--- config.mk ---
export PLATFORM = ihp-sg13g2
export DESIGN_NAME = register_nbit_shift
export DESIGN_NICKNAME = d
export VERILOG_FILES = /design/src/rtl/register_nbit_shift.sv
export SDC_FILE = /design/constraint.sdc
export NUM_CORES = 1
export LEC_CHECK = 0
export ABC_AREA = 1
export ABC_CLOCK_PERIOD_IN_PS = 1050
export BUFFER_PORTS_ARGS = -buffer_cell sg13g2_buf_2
export CAP_MARGIN = 40
export CORE_AREA = 35 35 98 101
export CTS_CLUSTER_SIZE = 8
export DETAILED_ROUTE_END_ITERATION = 16
export DIE_AREA = 0 0 133 136
export PLACE_DENSITY = 0.75
export SYNTH_ARGS = -nofsm -noshare
export SYNTH_HDL_FRONTEND = slang
export SYNTH_SLANG_ARGS = --single-unit
export TNS_END_PERCENT = 100
--- constraint.sdc ---
create_clock -name clk -period 1.05 [get_ports clk]
set_input_delay 0.0525 -clock clk [delete_from_list [all_inputs] [get_ports clk]]
set_output_delay 0.0525 -clock clk [all_outputs]
set_load 0.03 [all_outputs]
--- src/rtl/register_nbit_shift.sv ---
`default_nettype none
// ============================================================================
//  Module   : register_nbit_shift
//  Purpose  : WIDTH-bit register that can be parallel-loaded or shifted by a
//             multi-cycle amount (logical left, logical right, rotate right),
//             one bit position per enabled clock edge. A three-state FSM
//             (IDLE / SHIFT / DONE) sequences each operation.
//  Revision : 1.0 - initial release
// ----------------------------------------------------------------------------
//  Ports
//    clk     in   1      rising-edge clock
//    reset   in   1      asynchronous active-low reset
//    en      in   1      global enable; 0 freezes all state
//    start   in   1      request a new operation (sampled in IDLE only)
//    op      in   2      00 LOAD, 01 SLL, 10 SRL, 11 ROR
//    amount  in   AMT_W  shift count, captured with start
//    din     in   WIDTH  parallel load data
//    sin     in   1      serial fill bit for SLL/SRL
//    abort   in   1      (REG_SHIFT_ABORT_EN only) cancel a running shift
//    dout    out  WIDTH  register contents
//    sout    out  1      bit most recently shifted out
//    busy    out  1      high while shifting
//    done    out  1      one-cycle completion pulse
//  Configuration macro
//    REG_SHIFT_ABORT_EN  adds the abort input
// ============================================================================
module register_nbit_shift #(
  parameter  int WIDTH = 8,
  localparam int AMT_W = $clog2(WIDTH)
) (
  input  logic             clk,
  input  logic             reset,
  input  logic             en,
  input  logic             start,
  input  logic [1:0]       op,
  input  logic [AMT_W-1:0] amount,
  input  logic [WIDTH-1:0] din,
  input  logic             sin,
`ifdef REG_SHIFT_ABORT_EN
  input  logic             abort,
`endif
  output logic [WIDTH-1:0] dout,
  output logic             sout,
  output logic             busy,
  output logic             done
);

  localparam logic [1:0] OP_LOAD = 2'b00;
  localparam logic [1:0] OP_SLL  = 2'b01;
  localparam logic [1:0] OP_SRL  = 2'b10;
  localparam logic [1:0] OP_ROR  = 2'b11;

  typedef enum logic [1:0] {
    S_IDLE  = 2'd0,
    S_SHIFT = 2'd1,
    S_DONE  = 2'd2
  } state_t;

  state_t             state, state_nx;
  logic [AMT_W-1:0]   count, count_nx;
  logic [1:0]         op_q, op_nx;
  logic [WIDTH-1:0]   dout_nx;
  logic               sout_nx;
  logic [WIDTH-1:0]   shift_dout;
  logic               shift_sout;

  // Single-position shift of the current contents using the latched op.
  always_comb begin
    shift_dout = dout;
    shift_sout = sout;
    case (op_q)
      OP_SLL: begin
        shift_dout = {dout[WIDTH-2:0], sin};
        shift_sout = dout[WIDTH-1];
      end
      OP_SRL: begin
        shift_dout = {sin, dout[WIDTH-1:1]};
        shift_sout = dout[0];
      end
      OP_ROR: begin
        shift_dout = {dout[0], dout[WIDTH-1:1]};
        shift_sout = dout[0];
      end
      default: begin
        shift_dout = dout;
        shift_sout = sout;
      end
    endcase
  end

  always_comb begin
    state_nx = state;
    count_nx = count;
    op_nx    = op_q;
    dout_nx  = dout;
    sout_nx  = sout;
    case (state)
      S_IDLE: begin
        if (start) begin
          if (op == OP_LOAD) begin
            dout_nx  = din;
            state_nx = S_DONE;
          end else if (amount == '0) begin
            state_nx = S_DONE;
          end else begin
            // Accept edge only latches the request; shifting starts next edge.
            count_nx = amount;
            op_nx    = op;
            state_nx = S_SHIFT;
          end
        end
      end
      S_SHIFT: begin
`ifdef REG_SHIFT_ABORT_EN
        if (abort) begin
          state_nx = S_IDLE;
        end else
`endif
        begin
          dout_nx  = shift_dout;
          sout_nx  = shift_sout;
          count_nx = count - AMT_W'(1);
          if (count == AMT_W'(1)) begin
            state_nx = S_DONE;
          end
        end
      end
      S_DONE: begin
        state_nx = S_IDLE;
      end
      default: begin
        state_nx = S_IDLE;
      end
    endcase
  end

  always_ff @(posedge clk or negedge reset) begin
    if (!reset) begin
      state <= S_IDLE;
      count <= '0;
      op_q  <= OP_LOAD;
      dout  <= '0;
      sout  <= 1'b0;
    end else if (en) begin
      state <= state_nx;
      count <= count_nx;
      op_q  <= op_nx;
      dout  <= dout_nx;
      sout  <= sout_nx;
    end
  end

  // Decoded straight from the state register, so both are glitch-free
  // registered outputs and freeze together with the FSM when en=0.
  assign busy = (state == S_SHIFT);
  assign done = (state == S_DONE);

endmodule
`default_nettype wire
After elaboration in Yosys (flattened, before gate mapping)
Index checks and enable logic that the tools add are counted.
Storage, ports and cells
  logic and storage cells: 45
  output and inout bits: 11
  register bits: 16
Operators by class
  reduce and logical (&&, ||, !) cells: 11
  bitwise operators: 2
  $add $sub $neg: 1
  mux-type cells: 14
  eq/ne operators: 12
Operators by type and width (number)
  $pmux 8 s3: 1
  $mux 8: 2
  $pmux 8 s2: 1
  $reduce_and 5->1: 3
  $mux 3: 3
  $mux 2: 4
  $ne 2x2->1 const B: 4
  $eq 2x2->1 const B: 3
  $pmux 3 s2: 1
  $reduce_and 3->1: 2
  $eq 2x1->1 const B: 2
  $logic_not 2->1: 2
  $ne 4x1->1 const B: 1
  $pmux 2 s2: 1
  $reduce_bool 2->1: 2
  $eq 3x1->1 const B: 1
  $logic_not 3->1: 1
  $sub 3x1->3 const B: 1
  $ne 2x1->1 const B: 1
  $not 1->1: 2
  $pmux 1 s2: 1
  $reduce_or 2->1: 1

Longest topological paths before layout
Gate-level depths: netlist of the first run.
  depth after elaboration: 5
  gate-level depth with buffers: 7
  gate-level depth less buffers: 7

Least setup slack after synthesis of the first run
No wires, ideal clock.
  kind: reg2reg
  start: register state[0]
  end: register dout[7]
  arrival: 0.683 ns
  stages on the path, launching flop included: 7
  path slack: 0.250 ns
  library setup time: 0.117 ns
  required time: 0.933 ns
  path through: dfrbpq_1 nor2_2 nand2_2 nand3_1 nor2_2 nand2_1 nand2_1
On the way
  cells in the longest elaborated chain, start to end: 3
  elaborated cells on any way between the ends: 8
  classes of those cells: eq/ne: 4; mux: 1; reduce/logical: 3
Ends and longest elaborated chain
  from (decl): RTL line 59  | state_t state, state_nx;
  from (signal assigned): RTL line 145  | state <= state_nx;
  $eq 2x1->1 or $logic_not 2->1 (tied branches): RTL line 97  | case (state)
  $ne 4x1->1 (no line) (tied with other cells)
  $reduce_and 5->1 (no line)
  to (signal assigned): RTL line 148  | dout <= dout_nx;
  to (decl): RTL line 42  | output logic [WIDTH-1:0] dout,
Several ways; a longest one is shown, not always the timed one.
A chain may end at the register's enable or synchronous reset.

Final worst setup path of the first run
  start: register state[0]
  end: register dout[5]
Same word-level chain as after synthesis.

==> results.tsv, run 1 <==
metric	value	unit
fin_worst_skew	10.6	ps
cts_setup_buffers	0	
viasPerCell	5.51	
final_max_slew_viol_count	0	
hp-class	in2reg	
multi_input_area	1030	um2
drt_iter0_markers	48	
fmax	1040	MHz
antenna_found_initial	0	
cts_root_buf	buf_2	
drv_fanout	0	
regToRegEndpoint	dout[5]$_DFFE_PN0P_	
rsz0062_at_grt	false	
grt-ovfl-total	0	
layout.cells.non_filler	194	
postCtsHoldBufs	0	
rr_worst_depth	7	
vias	1068	
n_fill_cell	241	
ff2ff_setup_slack	90	ps
syn_inst	156	
ys_types	18	
dpl.hpwl	3760	um
critical_path_class	reg2reg	
wl_metal4	80	um
dr.pass1.iters	4	
wirelength	4500	um
postSynthAreaPerCell	12.4	um2
ys_ff_latch	16	
area_delta_synth_final	15.5	%
synth_ff_type	dfrbpq_1	
cp.required	1130	ps
die_x	133	um
relSlewSlack	0.899	
tapCellCount	0	
period_share	0.913	
clkSinkCount	16	
cp-endpoint	dout[5]$_DFFE_PN0P_	
ant_nets	0	
crit_start	state[0]$_DFFE_PN0P_	
cts_resized	0	
synthesis.nets	174	
finalHoldViolations	0	
r2r_start	state[0]$_DFFE_PN0P_	
grt_pass1_wl	7100	um
power.density	1200	nW/um2
worst_pin_slew	254	ps
clockBufferDepth	2	
h-tree-depth	2	
initial_core_util	0.509	
clkTransAtPathRegs	60	ps
finalWeightedCongestion	0.517	
grt_max_degree	9	
antennaDiodeCount	0	
setup_viol	0	
netlist_area	1940	um2
leakage	103	nW
wl_metal3	2010	um
grt_pass1_vias	1130	
cts_buffers	5	
port_buffers	28	
yosysSeqAreaShare	0.405	
status	completed	
wl_metal2	2410	um
routedWlPerCell	23.2	um
rows	16	
cts_tree	done	
worstPathMaxFanout	8	
coreArea	3800	um2
ir_drop	10700	uV
drv_cap	0	
clkLatencyLatePin	200	ps
nets	214	
drc_errors	0	
ios	29	
final_period_minus_worst_setup_slack	959	ps
die_h	136	um
end_kind	register	
critPathLaunchType	register	
ff_latch_area	784	um2
grt.total_usage	0.0358	
dieArea	18100	um2
arrival	1040	ps
ys_warn_count	1	
place_inst	189	
drive_gt1_frac	0.242	
tns	0	ps
-- registers in the layout (all words and copies together) (netlist names) --
| name | count |
|---|---|
| op_q | 2 |
| state | 2 |
| dout | 8 |
| count | 3 |
| sout | 1 |
-- layer usage --
metal,part of all wire,global-route usage,vias up
Metal3,0.45,0.0586,20
Metal5,0,0,-
Metal1,-,-,583
Metal4,0.018,0,0
Metal2,0.54,0.0880,465
-- cells by family after synthesis --
logic type	synth area share
AND/OR/NAND/NOR	0.412
buffers and inverters	0.0647
flip-flops	0.405
AO/OA/AOI/OAI	0.118
-- cell usage after synthesis (2+ instances only) --
library cell,number,area share
nand2_1,61,0.23
a21oi_1,22,0.10
nor2_1,19,0.071
dfrbpq_1,16,0.40
inv_1,9,0.025
nand3_1,5,0.023
nor2_2,5,0.028
nand2_2,4,0.022
buf_8,2,0.024
inv_2,2,0.0075
nand2b_1,2,0.0094
nand4_1,2,0.011
o21ai_1,2,0.0094
-- cell usage in the layout, fill, tap and decap left out, drive strengths merged --
master  Yosys  final
nand2      65     65
buf         3     41
nor2       24     24
a21oi      22     22
dfrbpq     16     16
inv        11     11
nand3       5      5
nand2b      2      2
o21ai       2      2
nand4       2      2
nor3        1      1
a22oi       1      1
nor2b       1      1
or2         1      1
-- worst min path at each step --
stage,from,endpoint,slack [ps],cells after the start
6_report,op[1],op_q[1]$_DFFE_PN0P_,40,3
2_1_floorplan,reset,count[0]$_DFFE_PN0P_,150,0
3_5_place_dp,op[1],op_q[1]$_DFFE_PN0P_,250,3
4_1_cts,op[1],op_q[1]$_DFFE_PN0P_,40,3
5_1_grt,op[0],op_q[0]$_DFFE_PN0P_,40,3
3_3_place_gp,op[1],op_q[1]$_DFFE_PN0P_,240,3
-- power breakdown --
part           switching, mW  internal (mW)  total [mW]
logic                  0.677          0.379        1.06
clock network          0.135         0.0940       0.229
registers              0.186           1.21        1.39
total                  0.998           1.68        2.68
-- critical path, cell delays in order (launching register included) --
cell,delay [ps]
dfrbpq_1,260
nor2_2,70
nand2_2,50
nand2_2,60
nor2_2,110
nand2_2,170
nand2_1,70
nand2_1,50
-- final cells by class --
class | instances | area share
multi-input combinational | 126 | 0.459
inverter | 11 | 0.0284
sequential | 16 | 0.351
clock buffer | 5 | 0.0203
timing repair buffer | 36 | 0.141
-- stage by stage --
step	cell area [um2]	hold slack (ps)	util	total power, mW	setup slack [ps]
floorplan	1940	150	-	2.14	250
finish	2240	41.0	0.588	2.68	90.9
detailed placement	2190	250	0.575	2.48	118
global route	2240	38.2	0.588	2.87	23.8
CTS	2230	37.4	0.587	2.70	44.3
global placement	2190	243	0.575	2.44	158
Power figures use the tool's default switching activity.
==> inputs of run 2 (changes only) <==
--- a/config.mk
+++ b/config.mk
@@ -5,7 +5,6 @@
 export SDC_FILE = /design/constraint.sdc
 export NUM_CORES = 1
 export LEC_CHECK = 0
-export ABC_AREA = 1
 export ABC_CLOCK_PERIOD_IN_PS = 1050
 export BUFFER_PORTS_ARGS = -buffer_cell sg13g2_buf_2
 export CAP_MARGIN = 40
@@ -13,7 +12,7 @@
 export CTS_CLUSTER_SIZE = 8
 export DETAILED_ROUTE_END_ITERATION = 16
 export DIE_AREA = 0 0 133 136
-export PLACE_DENSITY = 0.75
+export PLACE_DENSITY = 0.72
 export SYNTH_ARGS = -nofsm -noshare
 export SYNTH_HDL_FRONTEND = slang
 export SYNTH_SLANG_ARGS = --single-unit
==> run 2 against run 1 <==
Compared with the run above:
- wire length is 9.9% lower
- maximum frequency up 0.75%
- combinational power is 26% higher
- non-clock buffer count up 1
- core utilization decreased by 3.6 points
- via count fell by 21%
- final cell count is 26% lower
- synthesized area shrank 5.2%
- critical path type is now reg2out
- largest cell class unchanged
==> results.tsv, run 2 <==
metric	value	unit
ant_nets	0	
wirelength	4050	um
final_max_slew_viol_count	0	
rsz0062_at_grt	false	
ir_drop	6900	uV
yosys.area_share.xor_xnor	0	
antennaDiodeCount	0	
routedWlPerCell	28.1	um
ys_ff_latch	16	
hp-class	in2reg	
end_kind	output port	
ys_warn_count	1	
crit_buf_inv	3	
use_metal2	0.0811	
nets	164	
cp.depth	4	
drive_gt1_frac	0.285	
critical_path.top_delay_family	buffers and inverters	
die_x	133	um
setup_ws	98.1	ps
finalWeightedCongestion	0.496	
yosysTopAreaCellShare	0.427	
postSynthAreaPerCell	17.0	um2
syn_inst	108	
hold_depth	2	
metal3_usage	0.0487	
dr.pass1.iters	5	
rows	16	
worstPathMaxFanout	8	
initial_core_util	0.483	
power.density	1430	nW/um2
viasPerCell	5.84	
synth_comb_area_leader	simple AND/OR/NAND/NOR gates	
dpl.hpwl	3320	um
area_delta_synth_final	14.2	%
yosys.area.top_type	dfrbpq_1	
vias	841	
cp_slowest_cell	dfrbpq_2	
antenna_found_initial	0	
final_common_cell	buf_2	
cts_root_buf	buf_2	
synthTopCellsByCount	a21oi_1 (16), dfrbpq_1 (16), mux2_1 (15)	
postCtsHoldBufs	0	
drv_fanout	0	
tns	0	ps
ys_types	25	
max_stage_delay	220	ps
ios	29	
grt-ovfl-total	0	
die_h	136	um
period_share	0.907	
clockBufferDepth	2	
synth_area_leaders	dfrbpq_1 (43%), mux2_1 (15%), a21oi_1 (7.9%), nor2b_1 (4.9%), o21ai_1 (4.0%)	
port_buffers	28	
grt.total_usage	0.0315	
place_inst	139	
drt_iter0_markers	37	
drv_cap	0	
synthesis.nets	126	
status	completed	
relSlewSlack	0.904	
path_cells	nor2b_2 -> buf_1 -> buf_8 -> buf_2	
finalHoldViolations	0	
critPathLaunchType	register	
top_regs	dout: 8 flops, count: 3 flops	
dieArea	18100	um2
critical_path_class	reg2out	
leakage	117	nW
arrival	900	ps
use_metal4	0	
n_fill_cell	224	
clkSinkCount	16	
synth_compound_area_frac	0.151	
top_register	dout	
cts_buffers	5	
place_ws	63.6	ps
final_util	0.552	
synth-simple-area-share	0.198	
setup_viol	0	
cts_tree	done	
grt_pass1_vias	841	
tapCellCount	0	
clkLatencyLatePin	200	ps
grt_pass1_wl	6000	um
final_cell_mix	buf_2 (34), a21oi_1 (16), mux2_1 (15), dfrbpq_1 (15), nor2b_1 (10)	
cp.required	1000	ps
cts_setup_buffers	0	
yosysSeqAreaShare	0.427	
synth_ff_type	dfrbpq_1	
coreArea	3800	um2
total_power	3.01	mW
final_period_minus_worst_setup_slack	952	ps
layout.cells.non_filler	144	
worst_pin_slew	240	ps
h-tree-depth	2	
top_usage_layer	Metal2	
fin_worst_skew	6.21	ps
cts_resized	0	
clkTransAtPathRegs	50	ps
largest_reg_flops	8	
netlist_area	1840	um2
drc_errors	0	
rr_worst_depth	4	
grt_max_degree	9	
fmax	1050	MHz
synthMuxAreaShare	0.148	
==> run 2: cell types whose count changed after synthesis, moves of 4 or more <==
cell	delta
mux2_1	+15
nor2b_1	+9
nor2_1	-11
a21oi_1	-6
inv_1	-6
nor2_2	-4
o21ai_1	+6
nand2_1	-60
==> run 2: final cells by class <==
type,count,area (um2),area share
multi-input combinational,83,913,0.435
timing repair buffer,37,337,0.161
inverter,3,16.3,0.00779
sequential,16,786,0.375
clock buffer,5,45.4,0.0216
==> run 2: through the flow <==
stage	area, um2	hold slack, ps
2_1_floorplan	1840	150
3_5_place_dp	2050	251
4_1_cts	2090	46.0
5_1_grt	2100	29.2
3_3_place_gp	2050	248
6_report	2100	47.3
==> run 2: report_power, final <==
part	switching (mW)	total (mW)	internal (mW)
combinational	0.683	1.34	0.655
sequential	0.196	1.43	1.24
clock	0.143	0.237	0.0941
total	1.02	3.01	1.98
==> run 2: final timing paths <==
| check | start | to | slack (ps) |
|---|---|---|---|
| min reg2reg | sout$_DFFE_PN0P_ | sout$_DFFE_PN0P_ | 320 |
| max reg2reg | state[1]$_DFFE_PN0P_ | dout[6]$_DFFE_PN0P_ | 110 |
| max in group asynchronous | reset | op_q[0]$_DFFE_PN0P_ | 730 |
| min | op[1] | op_q[1]$_DFFE_PN0P_ | 50 |
| max | state[0]$_DFFE_PN0P_ | busy | 100 |
| min in group asynchronous | reset | dout[2]$_DFFE_PN0P_ | 290 |
==> run 2: logic make-up (layout without fill, tap and decap cells) <==
kind of cell | Yosys count | after routing
DFF | 16 | 16
buffers and inverters | 9 | 45
muxes | 15 | 15
AOI/OAI and AO/OA | 29 | 29
and+or+nand+nor | 39 | 39
==> run 2: routing by layer <==
| metal | wire length [um] | vias up |
|---|---|---|
| Metal5 | 0 | - |
| Metal2 | 2250 | 364 |
| Metal4 | 73 | 0 |
| Metal3 | 1730 | 13 |
| Metal1 | - | 464 |
==> inputs of run 3 (changes only) <==
--- a/config.mk
+++ b/config.mk
@@ -5,7 +5,7 @@
 export SDC_FILE = /design/constraint.sdc
 export NUM_CORES = 1
 export LEC_CHECK = 0
-export ABC_CLOCK_PERIOD_IN_PS = 1050
+export ABC_CLOCK_PERIOD_IN_PS = 900
 export BUFFER_PORTS_ARGS = -buffer_cell sg13g2_buf_2
 export CAP_MARGIN = 40
 export CORE_AREA = 35 35 98 101
==> constraint.sdc (replaced) <==
create_clock -name clk -period 0.9 [get_ports clk]
set_input_delay 0.045 -clock clk [delete_from_list [all_inputs] [get_ports clk]]
set_output_delay 0.045 -clock clk [all_outputs]
set_load 0.03 [all_outputs]
==> run 3 against run 2 <==
Compared with the run above:
- sequential power up 16%
- via count up 4.8%
- flip-flop and latch count unchanged
- wire length up 0.17%
- combinational power up 43%
- clock-buffer cell count unchanged
- critical path depth unchanged
- worst hold slack worse by 10 ps
- clock skew down 3.4 ps
- core utilization up 4.3 points
- largest power group is now combinational logic
==> results.tsv, run 3 (synthesized netlist as in run 2, its figures left out) <==
metric	value	unit
arrival	920	ps
wl_metal4	37	um
routedWlPerCell	26.9	um
initial_core_util	0.483	
setup_ws	43.4	ps
fmax	1170	MHz
design_area	2260	um2
die_x	133	um
clkTransAtPathRegs	50	ps
nets	171	
grt_max_degree	9	
drv_cap	0	
worstPathMaxFanout	4	
wl_metal2	2360	um
period_share	0.952	
coreArea	3800	um2
vias	881	
critPathLaunchType	register	
fin_worst_skew	2.86	ps
largest_reg_flops	8	
drt_iter0_markers	30	
ios	29	
final_max_slew_viol_count	0	
finalHoldViolations	0	
leakage	110	nW
place_ws	-5.58	ps
power.density	1700	nW/um2
grt_pass1_wl	5980	um
area_delta_synth_final	23.1	%
cts_root_buf	buf_2	
ir_drop	10800	uV
worst_pin_slew	224	ps
grt-ovfl-total	0	
final_cell_mix	buf_2 (36), a21oi_1 (16), mux2_1 (15)	
regToRegEndpoint	dout[7]$_DFFE_PN0P_	
port_buffers	28	
dr.pass1.iters	4	
dpl.hpwl	3320	um
final_common_cell	buf_2	
rsz0062_at_grt	true	
maxUsedRoutingLayer	Metal4	
critical_path_class	reg2reg	
rr_worst_depth	4	
post_dp_cell_area	2100	um2
relSlewSlack	0.911	
hold_slack	37.2	ps
top_register	dout	
end_kind	register	
final_util	0.594	
drive_gt1_frac	0.338	
setup_viol	0	
clkLatencyLatePin	180	ps
antennaDiodeCount	0	
r2r_start	state[0]$_DFFE_PN0P_	
die_h	136	um
cts_buffers	5	
drv_fanout	0	
tapCellCount	0	
wl_metal3	1670	um
grt_pass1_vias	886	
cp.required	970	ps
h-tree-depth	2	
cts_tree	done	
viasPerCell	5.83	
rows	16	
ant_nets	0	
dieArea	18100	um2
antenna_found_initial	0	
tns	0	ps
status	completed	
finalWeightedCongestion	0.511	
final_period_minus_worst_setup_slack	857	ps
drc_errors	0	
clkSinkCount	16	
grt.total_usage	0.0308	
clockBufferDepth	2	
wirelength	4060	um
ff2ff_setup_slack	40	ps
hp-class	in2async	
top_regs	dout: 8 flops, count: 3 flops	
-- run 3: changes by cell type in the layout (fill, tap and decap cells not counted), sizes merged --
cell | before | now
buf | 42 | 49
-- run 3: final cells by class --
| type | count | area [um2] |
|---|---|---|
| inverters | 3 | 16.3 |
| clock buffers | 5 | 45.4 |
| repair buffers | 44 | 495 |
| flip-flops and latches | 16 | 791 |
| multi-input cells | 83 | 913 |
| fillers | 215 | 1540 |
-- run 3: worst max-delay path by stage --
stage	start	endpoint	slack (ps)	cells past startpoint
floorplan	state[0]$_DFFE_PN0P_	sout$_DFFE_PN0P_	7	6
global route	state[0]$_DFFE_PN0P_	dout[3]$_DFFE_PN0P_	-10	5
finish	state[0]$_DFFE_PN0P_	dout[7]$_DFFE_PN0P_	40	4
global placement	state[0]$_DFFE_PN0P_	count[0]$_DFFE_PN0P_	30	5
CTS	state[0]$_DFFE_PN0P_	busy	0.6	4
detailed placement	state[0]$_DFFE_PN0P_	dout[7]$_DFFE_PN0P_	-6	5
-- run 3: worst max-delay path, cell delays in order (launching register included) --
cell and delay, ps:
dfrbpq_2 200, nor2b_2 160, buf_8 110, mux2_1 150, mux2_1 120
-- run 3: per-layer routing --
metal,vias up,GRT usage
Metal2,394,0.0778
Metal5,-,0
Metal4,0,0
Metal3,10,0.0489
Metal1,477,-
-- run 3: what timing repair did --
action | 4_1_cts | 5_1_grt
gates cloned | 0 | 0
resized for setup | 2 | 12
setup buffers | 2 | 1
pin swaps | 0 | 1
endpoints found under the setup margin | 10 | 12
hold buffers | 0 | 0
-- run 3: metrics by stage --
stage	cells	total power, mW
3_5_place_dp	143	3.36
5_1_grt	151	4.06
4_1_cts	150	3.67
6_report	151	3.84
3_3_place_gp	143	3.29
2_1_floorplan	108	2.99
-- run 3: report_power, final --
group	total (mW)	internal [mW]	switching, mW
clock network	0.266	0.110	0.156
logic	1.91	1.02	0.883
registers	1.66	1.45	0.213
total	3.84	2.59	1.25
